### src/rtl/y_rmw_pkg.sv
// Shared types and helpers for the Y-matrix read-modify-write writer.
package y_rmw_pkg;

    typedef enum logic [1:0] {
        ST_IDLE  = 2'd0,
        ST_READ  = 2'd1,
        ST_WAIT  = 2'd2,
        ST_WRITE = 2'd3
    } state_e;

    localparam int DEF_ADDR_W = 11;
    localparam int DEF_LANES  = 4;
    localparam int DEF_LANE_W = 64;
    localparam int DEF_VAL_W  = 48;
    localparam int DEF_DEPTH  = 4;
    localparam int DEF_RD_LAT = 1;

    // Widest lane the merge helper supports; narrower lanes are zero-extended.
    localparam int MAX_LANE_W = 128;
    typedef logic [MAX_LANE_W-1:0] lane_t;

    // Replace (acc=0) or complex-add (acc=1) the value field of one lane.
    // Each half wraps on its own; pad bits above val_w pass through.
    function automatic lane_t lane_merge(input lane_t old_lane, input lane_t val,
                                         input int val_w, input logic acc);
        lane_t one;
        lane_t half_m;
        lane_t val_m;
        lane_t new_v;
        one    = lane_t'(1);
        half_m = (one << (val_w >> 1)) - one;
        val_m  = (half_m << (val_w >> 1)) | half_m;
        if (acc) begin
            new_v = ((((old_lane >> (val_w >> 1)) + (val >> (val_w >> 1))) & half_m) << (val_w >> 1))
                  | ((old_lane + val) & half_m);
        end else begin
            new_v = val & val_m;
        end
        return (old_lane & ~val_m) | new_v;
    endfunction

endpackage

### src/rtl/y_rmw_fifo.sv
// Count-based synchronous FIFO holding queued Y updates; head is shown combinationally.
module y_rmw_fifo #(
    parameter int DEPTH = 4,
    parameter int WIDTH = 8
) (
    input  logic                     clock,
    input  logic                     reset,
    input  logic                     push,
    input  logic [WIDTH-1:0]         din,
    input  logic                     pop,
    output logic [WIDTH-1:0]         dout,
    output logic                     full,
    output logic                     empty,
    output logic [$clog2(DEPTH):0]   count
);
    localparam int PW = $clog2(DEPTH);
    localparam int CW = PW + 1;

    logic [WIDTH-1:0] mem_q [DEPTH];
    logic [PW-1:0]    wr_ptr_q, wr_ptr_d;
    logic [PW-1:0]    rd_ptr_q, rd_ptr_d;
    logic [CW-1:0]    cnt_q, cnt_d;

    always_comb begin
        wr_ptr_d = wr_ptr_q + PW'(push);
        rd_ptr_d = rd_ptr_q + PW'(pop);
        cnt_d    = cnt_q + CW'(push) - CW'(pop);
    end

    always_ff @(posedge clock or posedge reset) begin
        if (reset) begin
            wr_ptr_q <= '0;
            rd_ptr_q <= '0;
            cnt_q    <= '0;
        end else begin
            wr_ptr_q <= wr_ptr_d;
            rd_ptr_q <= rd_ptr_d;
            cnt_q    <= cnt_d;
        end
    end

    always_ff @(posedge clock) begin
        if (push) mem_q[wr_ptr_q] <= din;
    end

    assign dout  = mem_q[rd_ptr_q];
    assign full  = (cnt_q == CW'(DEPTH));
    assign empty = (cnt_q == '0);
    assign count = cnt_q;

endmodule

### src/rtl/y_rmw_writer.sv
// Queued read-modify-write engine committing lane updates into the row-organised Y memory.
// Optional accumulate mode (in_acc port, complex add) is enabled by defining Y_RMW_ACCUM_EN.
module y_rmw_writer
    import y_rmw_pkg::*;
#(
    parameter int ADDR_W = DEF_ADDR_W,
    parameter int LANES  = DEF_LANES,
    parameter int LANE_W = DEF_LANE_W,
    parameter int VAL_W  = DEF_VAL_W,
    parameter int DEPTH  = DEF_DEPTH,
    parameter int RD_LAT = DEF_RD_LAT
) (
    input  logic                     clock,
    input  logic                     reset,
    input  logic                     in_valid,
    output logic                     in_ready,
    input  logic [ADDR_W-1:0]        in_addr,
    input  logic [LANES-1:0]         in_lane_oh,
    input  logic [VAL_W-1:0]         in_data,
    input  logic                     in_last,
`ifdef Y_RMW_ACCUM_EN
    input  logic                     in_acc,
`endif
    output logic                     rd_en,
    output logic [ADDR_W-1:0]        rd_addr,
    input  logic [LANES*LANE_W-1:0]  rd_data,
    output logic                     wr_en,
    output logic [ADDR_W-1:0]        wr_addr,
    output logic [LANES*LANE_W-1:0]  wr_data,
    output logic                     busy,
    output logic                     done
);
    localparam int ROW_W = LANES * LANE_W;
    localparam int CW    = $clog2(DEPTH) + 1;
    localparam int WC_W  = (RD_LAT > 1) ? $clog2(RD_LAT) : 1;
`ifdef Y_RMW_ACCUM_EN
    localparam int ACC_W = 1;
`else
    localparam int ACC_W = 0;
`endif
    localparam int ENTRY_W = ADDR_W + LANES + VAL_W + 1 + ACC_W;

    logic               fifo_push, fifo_pop, fifo_full, fifo_empty;
    logic [CW-1:0]      fifo_cnt;
    logic [ENTRY_W-1:0] push_entry, head;
    logic [ADDR_W-1:0]  head_addr;
    logic [LANES-1:0]   head_mask;
    logic [VAL_W-1:0]   head_val;
    logic               head_last, head_acc;

    assign in_ready  = !reset && !fifo_full;
    assign fifo_push = in_valid && in_ready;

`ifdef Y_RMW_ACCUM_EN
    assign push_entry = {in_acc, in_last, in_data, in_lane_oh, in_addr};
    assign head_acc   = head[ENTRY_W-1];
`else
    assign push_entry = {in_last, in_data, in_lane_oh, in_addr};
    assign head_acc   = 1'b0;
`endif
    assign head_addr = head[ADDR_W-1:0];
    assign head_mask = head[ADDR_W +: LANES];
    assign head_val  = head[ADDR_W+LANES +: VAL_W];
    assign head_last = head[ADDR_W+LANES+VAL_W];

    y_rmw_fifo #(.DEPTH(DEPTH), .WIDTH(ENTRY_W)) u_fifo (
        .clock (clock),
        .reset (reset),
        .push  (fifo_push),
        .din   (push_entry),
        .pop   (fifo_pop),
        .dout  (head),
        .full  (fifo_full),
        .empty (fifo_empty),
        .count (fifo_cnt)
    );

    state_e             state_q, state_d;
    logic [WC_W-1:0]    wait_cnt_q, wait_cnt_d;
    logic               rd_en_q, rd_en_d, wr_en_q, wr_en_d, busy_q, busy_d, done_q, done_d;
    logic [ADDR_W-1:0]  rd_addr_q, rd_addr_d, wr_addr_q, wr_addr_d;
    logic [ROW_W-1:0]   wr_data_q, wr_data_d, merged;
    logic [ADDR_W-1:0]  cur_addr_q, cur_addr_d;
    logic [LANES-1:0]   cur_mask_q, cur_mask_d;
    logic [VAL_W-1:0]   cur_val_q, cur_val_d;
    logic               cur_last_q, cur_last_d, cur_acc_q, cur_acc_d;
    logic               take_head;

    always_comb begin
        merged = rd_data;
        for (int l = 0; l < LANES; l++) begin
            if (cur_mask_q[l]) begin
                merged[l*LANE_W +: LANE_W] = LANE_W'(lane_merge(lane_t'(rd_data[l*LANE_W +: LANE_W]),
                                                                lane_t'(cur_val_q), VAL_W, cur_acc_q));
            end
        end
    end

    always_comb begin
        state_d    = state_q;
        wait_cnt_d = wait_cnt_q;
        rd_en_d    = 1'b0;
        rd_addr_d  = rd_addr_q;
        wr_en_d    = 1'b0;
        wr_addr_d  = wr_addr_q;
        wr_data_d  = wr_data_q;
        done_d     = 1'b0;
        take_head  = 1'b0;
        fifo_pop   = 1'b0;
        cur_addr_d = cur_addr_q;
        cur_mask_d = cur_mask_q;
        cur_val_d  = cur_val_q;
        cur_last_d = cur_last_q;
        cur_acc_d  = cur_acc_q;
        case (state_q)
            ST_IDLE:  take_head = !fifo_empty;
            ST_READ: begin
                state_d    = ST_WAIT;
                wait_cnt_d = WC_W'(RD_LAT - 1);
            end
            ST_WAIT: begin
                if (wait_cnt_q == '0) begin
                    state_d   = ST_WRITE;
                    wr_en_d   = 1'b1;
                    wr_addr_d = cur_addr_q;
                    wr_data_d = merged;
                end else begin
                    wait_cnt_d = wait_cnt_q - WC_W'(1);
                end
            end
            ST_WRITE: begin
                done_d = cur_last_q;
                // Zero-mask heads go back through IDLE so two done pulses never merge.
                take_head = !fifo_empty && (|head_mask);
                state_d   = ST_IDLE;
            end
            default:  state_d = ST_IDLE;
        endcase
        if (take_head) begin
            fifo_pop   = 1'b1;
            cur_addr_d = head_addr;
            cur_mask_d = head_mask;
            cur_val_d  = head_val;
            cur_last_d = head_last;
            cur_acc_d  = head_acc;
            if (|head_mask) begin
                state_d   = ST_READ;
                rd_en_d   = 1'b1;
                rd_addr_d = head_addr;
            end else begin
                done_d = head_last;
            end
        end
        busy_d = (state_d != ST_IDLE) || fifo_push || (fifo_cnt > CW'(1))
               || ((fifo_cnt == CW'(1)) && !fifo_pop);
    end

    always_ff @(posedge clock or posedge reset) begin
        if (reset) begin
            state_q    <= ST_IDLE;
            wait_cnt_q <= '0;
            rd_en_q    <= 1'b0;
            rd_addr_q  <= '0;
            wr_en_q    <= 1'b0;
            wr_addr_q  <= '0;
            wr_data_q  <= '0;
            busy_q     <= 1'b0;
            done_q     <= 1'b0;
        end else begin
            state_q    <= state_d;
            wait_cnt_q <= wait_cnt_d;
            rd_en_q    <= rd_en_d;
            rd_addr_q  <= rd_addr_d;
            wr_en_q    <= wr_en_d;
            wr_addr_q  <= wr_addr_d;
            wr_data_q  <= wr_data_d;
            busy_q     <= busy_d;
            done_q     <= done_d;
        end
    end

    always_ff @(posedge clock) begin
        cur_addr_q <= cur_addr_d;
        cur_mask_q <= cur_mask_d;
        cur_val_q  <= cur_val_d;
        cur_last_q <= cur_last_d;
        cur_acc_q  <= cur_acc_d;
    end

    assign rd_en   = rd_en_q;
    assign rd_addr = rd_addr_q;
    assign wr_en   = wr_en_q;
    assign wr_addr = wr_addr_q;
    assign wr_data = wr_data_q;
    assign busy    = busy_q;
    assign done    = done_q;

endmodule

### config.mk
export PLATFORM = asap7
export DESIGN_NAME = y_rmw_writer
export DESIGN_NICKNAME = d
export VERILOG_FILES = /design/src/rtl/y_rmw_pkg.sv /design/src/rtl/y_rmw_fifo.sv /design/src/rtl/y_rmw_writer.sv
export SDC_FILE = /design/constraint.sdc
export NUM_CORES = 1
export LEC_CHECK = 0
export BUFFER_PORTS_ARGS = -buffer_cell BUFx2_ASAP7_75t_R
export CORE_ASPECT_RATIO = 1.5
export CORE_MARGIN = 0.75
export CORE_UTILIZATION = 35
export CORNER = WC
export DETAILED_ROUTE_END_ITERATION = 10
export GPL_TIMING_DRIVEN = 1
export PLACE_DENSITY = 0.57
export SYNTH_ARGS = -nofsm -noshare
export SYNTH_HDL_FRONTEND = slang
export SYNTH_SLANG_ARGS = --single-unit
### constraint.sdc
# times in ps, capacitances in fF
create_clock -name clock -period 7740 [get_ports clock]
set_input_delay 2322 -clock clock [delete_from_list [all_inputs] [get_ports clock]]
set_output_delay 2322 -clock clock [all_outputs]
set_load 3 [all_outputs]
---- Yosys cells after proc, flatten, opt, wreduce, memory -nomap -nowiden ----
Memory sizes are Yosys's and may differ from the RTL's.
Cells that the tools add are included.
storage, ports and cells
  word-level logic and storage cells ...... 76
  output and inout port bits .............. 283
  flip-flop bits (word level) ............. 356
  bits in writable memories ............... 256
  memories ................................ 1
  input bits .............................. 323
memories
  name          depth  bits a word  read ports  clocked after Yosys merged registers in  write ports  RTL line          text
  u_fifo.mem_q  4      64           1           0                                        1            y_rmw_fifo.sv:19  logic [WIDTH-1:0] mem_q [DEPTH];
cells by class
  bitwise logic cells ..................... 5
  order comparisons ....................... 1
  eq/ne operators ......................... 5
  reduce and logical (&&, ||, !) cells .... 18
  muxes and demuxes ....................... 25
  $add $sub $neg .......................... 5
operators with widths
  kind                                                                   count
  64-bit 2-to-1 mux                                                      8
  64-bit bitwise OR                                                      4
  1-bit 2-to-1 mux                                                       11
  2-bit 2-to-1 mux                                                       3
  2-bit case mux with 3 select lines                                     1
  2-bit by 1-bit adder with 2-bit output                                 2
  2-bit == test (second input constant)                                  2
  1-bit logical AND                                                      4
  1-bit zero test                                                        4
  1-bit case mux with 2 select lines                                     2
  2-bit AND reduction                                                    2
  2-bit nonzero test                                                     2
  4-bit OR reduction                                                     1
  3-bit by 1-bit adder with 3-bit output                                 1
  3-bit by 1-bit == test with 1-bit output (second input constant)       1
  3-bit == test (second input constant)                                  1
  3-bit by 1-bit > comparator with 1-bit output (second input constant)  1
  3-bit zero test                                                        1
  1-bit logical OR                                                       3
  3-bit by 1-bit subtractor with 3-bit output                            1
  2-bit by 1-bit == test with 1-bit output (second input constant)       1
  2-bit zero test                                                        1
  1-bit NOT                                                              1
  1-bit subtractor (second input constant)                               1

---- Longest topological paths before layout ----
Gate-level depths: netlist of run 1.
  word-level depth ........................ 9
  mapped depth ............................ 11

---- Hierarchy ----
From an unflattened synthesis of run 1, not the netlist that was laid out.
unflattened totals
  cells, all modules ...................... 3381
  area total of the unflattened synthesis .. 445.609 um^2
by module, submodules not included
  module        area an instance (um^2)  instances  cells an instance
  y_rmw_writer  265.356                  1          1930
  y_rmw_fifo    180.253                  1          1451

---- Worst setup path after synthesis of run 1 ----
No wires, ideal clock.
  path type ............................... in2out
  start point ............................. input port reset
  end point ............................... output port in_ready
  data arrival time ....................... 4045.4 ps
  slack ................................... 1372.6 ps
  cell stages on the path ................. 3
  path through ............................ INVx1 OA21x2 BUFx3
on the way
  longest elaborated chain between the ends .. 2
RTL lines
  item                       RTL line            text
  start, declared            y_rmw_writer.sv:14  input logic reset,
  1-bit zero test (no line)  -
  1-bit logical AND          y_rmw_writer.sv:51  assign in_ready = !reset && !fifo_full;
  end, declared              y_rmw_writer.sv:16  output logic in_ready,
Every way passes these cells.

---- Final worst setup path of run 1 ----
Ends and elaborated chain as after synthesis.

==> reports/metrics.csv, run 1 <==
stage,metric,value,unit
run_status,status,completed,
hold_path,HP Class,flop to flop,
hold_path,worst hold path startpoint,cur_addr_q[6],
detailed_routing,final wirelength,10500,um
clocking,worst-skew pair later-pin latency,139,ps
die,Die H,43.6,um
detailed_routing,DRT antenna net count,0,
layout,fraction of layout cells with a size suffix above 1,0.356,
clocking,Clock Path Buffers,3,
die,number of cell rows,155,
yosys,YS warnings,1,
clocking,"CTS clk-pin slew, worst paths",23,ps
place,placer congestion estimate,0.564,
yosys,async set or reset register ratio after synthesis,0.476,
setup_path,startpoint class of the critical path,input pin,
clocking,Post-CTS Setup Bufs,0,
sta,final hold violation count,0,
clocking,clock sink total,611,
setup_path,CP Capture Type,output pin,
die,Die X,29.5,um
detailed_routing,vias per cell,6.94,
setup_path,critical path arrival,2503,ps
layout,diode count,0,
setup_path,critical path class,input pin to output pin,
setup_path,worst path required time,5418,ps
place,IO buf count,605,
yosys,Main synth FF type,DFFHQNx1,
sta,setup TNS,0,ps
global_route,largest net degree at the start of global routing,137,
global_route,GR Util All Layers,0.0951,
sta,count of pins over their slew limit,0,
yosys,Synth cell types,35,
place,dpl hpwl,7300,um
clocking,Hold Buf Count CTS,0,
die,Top Ports,606,
sta,fin crit share,0.623,
detailed_routing,vias,28600,
clocking,post-CTS sizing,0,
setup_path,CP max FO,19,
place,placed cell area,466,um^2
layout,post-route cell area,481,um^2
detailed_routing,DRC violations left,0,
sta,Clock Skews,16.5,ps
yosys,sequential share of the synthesized area,0.493,
power,Final Power,0.456,mW
yosys,mapped cell area,413,um^2
setup_path,launching point of the worst reg2reg path,u_fifo.rd_ptr_q[1],
layout,Nets,4029,
detailed_routing,routed len/inst,2.55,um
power,"IR drop worst, VDD",0.306,mV
global_route,grt ovf,0,
die,DIE AREA,1290,um^2
power,Pwr Density,948,nW/um^2
layout,synthesis-to-layout area growth,16.6,%
power,static leakage,4750,nW
setup_path,worst setup path endpoint,in_ready,
global_route,first-pass GRT wire length,15400,um
clocking,CTS tree,built,
yosys,Mapped Avg Cell Area,0.139,um^2
sta,Hold Slack,80.9,ps
sta,Slew HR,0.0371,
sta,Worst Slack Setup Final,2915,ps
yosys,Syn Inst Count,2963,
detailed_routing,Initial DRT Pass Iterations,4,
sta,worst-margin pin slew,308,ps
clocking,root buffer cell,BUFx8,
sta,Setup-failing EPs final,0,
clocking,Num CTS Buffers,35,
clocking,CTS H-Tree Depth,2,
setup_path,R2R cell count,7,
setup_path,reg-to-reg critical path endpoint,u_fifo.rd_ptr_q[0],
setup_path,Crit. Startpoint,reset,
sta,fin crit period,4825,ps
place,"worst slack, placed",2916,ps
setup_path,flop-to-flop setup slack,6830,ps
die,CORE AREA,1170,um^2
global_route,vias in the first global route,25500,
die,Initial Utilization,0.352,
sta,RSZ-0062 raised after global routing,no,
yosys,#FFs+latches synth,611,
sta,Fmax,0.207,GHz
detailed_routing,initial DRC count,739,
flow_run,Max Cap Viol,0,
==> power breakdown <==
group          leakage [nW]  switching, mW  internal, mW
Combinational          2660          0.112         0.111
Sequential             1780         0.0307         0.142
Clock                   311         0.0264        0.0297
==> area by class of cell <==
cell class | instances | area, um^2
repair buffers | 647 | 48.6
clock buffers | 54 | 13.8
fillers | 6005 | 691
well taps | 388 | 11.3
tie cells | 291 | 12.7
multi-input cells | 1811 | 176
flip-flops and latches | 611 | 204
inverters | 308 | 13.6
clock inverters | 10 | 1.44
==> cells in the mapped netlist, types with 2 or more instances <==
cell type    count  share of area
OA21x2         212          0.052
OR4x2            2        0.00056
AOI21x1        252          0.071
XNOR2x2          6         0.0023
AO21x1         375          0.079
OA211x2        203          0.057
BUFx2          183          0.032
DFFASRHQNx1    291           0.27
BUFx5            2        0.00056
NAND2x1        227          0.048
AND2x2         119          0.025
DFFHQNx1       320           0.23
NOR2x1         263          0.056
BUFx12f         11         0.0070
OAI21x1          5         0.0014
AND3x1           7         0.0015
BUFx3           36         0.0076
OR3x1           66          0.014
INVx1          307          0.033
OR2x2           61          0.013
==> cells in the final DEF (no fill, tap or decap), drive strengths merged <==
cell | Yosys | routed
AND4 | 1 | 1
AO21 | 375 | 375
NOR2 | 264 | 264
AO211 | 1 | 1
OR4 | 3 | 3
OA211 | 203 | 203
INV | 308 | 316
AOI21 | 252 | 252
DFFHQN | 320 | 320
AO33 | 1 | 1
OAI21 | 5 | 5
AND2 | 120 | 120
XOR2 | 1 | 1
OA21 | 212 | 212
XNOR2 | 6 | 6
OR5 | 2 | 2
DFFASRHQN | 291 | 291
NAND3 | 1 | 1
NAND2 | 227 | 227
OR3 | 66 | 66
CKINVDC | 0 | 2
TIEHI | 1 | 291
AND3 | 7 | 7
FA | 1 | 1
OR2 | 62 | 62
AO221 | 1 | 1
BUF | 232 | 701
==> routing by layer <==
metal,GRT usage,vias to the layer above,wire length [um],share of wire
M5,0.0305,4,536,0.051
M2,0.239,15700,4330,0.41
M7,0,-,0,0
M4,0.0350,338,1240,0.12
M6,0,2,0,0
M3,0.168,1629,4390,0.42
M1,-,10900,-,-
==> stage by stage <==
step	utilization	cells
finish	0.410	4120
global route	0.410	4120
floorplan	-	3253
CTS	0.410	4119
detailed placement	0.397	4055
global placement	0.397	4055
==> worst max-delay path, cell delays in order <==
cell,delay (ps)
BUFx2,29
INVx4,38
OA21x2,60
BUFx2,45
==> state kept, by name, summed over array words and instances, names as in the netlist, 2 cells and up <==
signal and cells:
u_fifo.mem_q 256, wr_data 256, cur_val_q 48, cur_addr_q 11, rd_addr 11, wr_addr 11, cur_mask_q 4, u_fifo.count 3
state_q 2, u_fifo.rd_ptr_q 2, u_fifo.wr_ptr_q 2
==> how the worst min path moves through the flow <==
| stage | endpoint | slack [ps] | cells past startpoint |
|---|---|---|---|
| after floorplan | cur_addr_q[0] | 79 | 1 |
| after global placement | cur_addr_q[0] | 81 | 1 |
| after detailed placement | cur_addr_q[4] | 81 | 1 |
| after CTS | cur_addr_q[0] | 81 | 1 |
| after global routing | cur_addr_q[1] | 83 | 1 |
| final | cur_addr_q[6] | 81 | 1 |
==> cells by family (layout without fill, tap and decap cells) <==
| logic type | count (synthesis) | after routing | share of synthesized area |
|---|---|---|---|
| AO/OA/AOI/OAI | 1050 | 1050 | 0.263 |
| other | 1 | 291 | 0.000106 |
| XOR/XNOR | 7 | 7 | 0.00272 |
| adder cells (fa/ha/maj) | 1 | 1 | 0.000494 |
| buffers and inverters | 540 | 1019 | 0.0802 |
| AND/OR/NAND/NOR | 753 | 753 | 0.160 |
| flip-flops | 611 | 611 | 0.493 |
No activity file was read; power rests on OpenSTA's default activity.
==> inputs of run 2 (changes only) <==
==> constraint.sdc (replaced) <==
# times in ps, capacitances in fF
create_clock -name clock -period 4560 [get_ports clock]
set_input_delay 1368 -clock clock [delete_from_list [all_inputs] [get_ports clock]]
set_output_delay 1368 -clock clock [all_outputs]
set_load 3 [all_outputs]
==> run 2 against run 1 <==
Against the previous run:
- first-iteration DRC count down 18%
- setup slack worse by 1300 ps
- die area unchanged
- utilization about the same
- power up 69%
- combinational power up 69%
- worst hold slack worse by 0.19 ps
- register-to-register slack worse by 3100 ps
- critical endpoint unchanged
- largest cell class unchanged
==> reports/metrics.csv, run 2 (synthesis gave the netlist of run 1 again) <==
stage,metric,value,unit
run_status,status,completed,
layout,# fillers,5934,
die,Initial Utilization,0.352,
power,"IR drop worst, VDD",0.647,mV
sta,final hold violation count,0,
sta,Clock Skews,15.4,ps
detailed_routing,initial DRC count,608,
clocking,post-CTS sizing,0,
sta,RSZ-0062 raised after global routing,no,
sta,Hold Slack,80.7,ps
setup_path,flop-to-flop setup slack,3685,ps
die,DIE AREA,1290,um^2
setup_path,CP Capture Type,output pin,
clocking,clock sink total,611,
setup_path,CP max FO,31,
global_route,first-pass GRT wire length,15300,um
power,Final Power,0.773,mW
setup_path,Critical Path Most Common Cell,BUFx2,
place,placer congestion estimate,0.561,
detailed_routing,Initial DRT Pass Iterations,4,
setup_path,reg-to-reg critical path endpoint,u_fifo.rd_ptr_q[0],
die,Top Ports,606,
detailed_routing,vias per cell,6.91,
global_route,grt ovf,0,
power,Pwr Density,1610,nW/um^2
clocking,Hold Buf Count CTS,0,
layout,Nets,4029,
sta,Setup-failing EPs final,0,
clocking,Post-CTS Setup Bufs,0,
sta,worst-margin pin slew,276,ps
clocking,Num CTS Buffers,35,
place,dpl hpwl,7310,um
setup_path,CP peak stage delay,69,ps
die,number of cell rows,155,
global_route,largest net degree at the start of global routing,116,
power,static leakage,4750,nW
sta,Slew HR,0.136,
layout,diode count,0,
sta,fin crit share,0.647,
die,CORE AREA,1170,um^2
hold_path,worst hold path startpoint,cur_addr_q[7],
detailed_routing,DRC violations left,0,
setup_path,critical path class,input pin to output pin,
clocking,root buffer cell,BUFx8,
detailed_routing,final wirelength,10500,um
detailed_routing,vias,28500,
sta,fin crit period,2950,ps
setup_path,startpoint class of the critical path,input pin,
layout,synthesis-to-layout area growth,16.6,%
setup_path,crit-path cells,"BUFx2, INVx4, OA21x2, BUFx2",
layout,fraction of layout cells with a size suffix above 1,0.356,
layout,"commonest cells after routing, fill and taps aside","BUFx2 (620), AO21x1 (375), DFFHQNx1 (316)",
setup_path,R2R cell count,8,
die,Die X,29.5,um
place,placed cell area,466,um^2
setup_path,Top delay family on crit path,buffers and inverters,
clocking,CTS tree,built,
hold_path,Hold EP,cur_addr_q[7],
flow_run,Max Cap Viol,0,
layout,"commonest non-fill, non-tap cell in the layout",BUFx2,
setup_path,critical path arrival,1582,ps
sta,Fmax,0.339,GHz
hold_path,HP Class,flop to flop,
setup_path,Critical-path top delay cell,OA21x2,
setup_path,"Buf+Inv Stages, Crit Path",3,
place,IO buf count,605,
setup_path,worst path required time,3192,ps
layout,post-route cell area,482,um^2
clocking,"CTS clk-pin slew, worst paths",25,ps
detailed_routing,DRT antenna net count,0,
clocking,CTS H-Tree Depth,2,
setup_path,launching point of the worst reg2reg path,u_fifo.rd_ptr_q[0],
sta,count of pins over their slew limit,0,
detailed_routing,routed len/inst,2.55,um
global_route,GR Util All Layers,0.0947,
clocking,worst-skew pair later-pin latency,139,ps
layout,final core occ,0.411,
die,Die H,43.6,um
global_route,vias in the first global route,25200,
hold_path,hold depth,1,
sta,setup TNS,0,ps
clocking,Clock Path Buffers,3,
-- run 2: changes by cell type in the layout (fill, tap and decap cells not counted) --
cell          delta
BUFx24           +1
BUFx10           -1
BUFx2            -4
INVx5            +1
BUFx8            +2
BUFx6f           +3
BUFx5            -2
CKINVDCx5p33     -1
BUFx4f           -1
-- run 2: how the worst max path moves through the flow --
stage,startpoint,endpoint,slack (ps),depth (start not counted)
final,reset,in_ready,1610,4
after global routing,reset,in_ready,1595,4
after CTS,reset,in_ready,1610,4
after detailed placement,reset,in_ready,1611,4
after global placement,reset,in_ready,1606,4
after floorplan,reset,in_ready,101,3
-- run 2: cell type report --
class | instances | area (um^2) | area share
tie | 291 | 12.7 | 0.0264
sequential | 611 | 204 | 0.423
timing repair buffer | 647 | 48.7 | 0.101
clock buffer | 52 | 14.0 | 0.0292
tap | 388 | 11.3 | 0.0235
clock inverter | 10 | 1.22 | 0.00254
inverter | 308 | 13.6 | 0.0283
multi-input combinational | 1811 | 176 | 0.366
-- run 2: per-layer routing --
layer,track usage,share of wire,vias up,routed length [um]
M2,0.239,0.42,15600,4370
M1,-,-,10900,-
M3,0.166,0.42,1633,4390
M5,0.0284,0.047,4,497
M4,0.0370,0.12,312,1250
M6,0,0.000095,0,1
M7,0,0,-,0
-- run 2: through the flow --
stage / worst slack [ps] / std cells
after CTS: 1610 / 4117
after global routing: 1595 / 4118
after global placement: 1606 / 4055
after detailed placement: 1611 / 4055
final: 1610 / 4118
after floorplan: 101 / 3253
-- run 2: power by group --
group | switching (mW) | internal, mW
registers | 0.0524 | 0.241
logic | 0.191 | 0.188
clock network | 0.0448 | 0.0517
total | 0.288 | 0.480
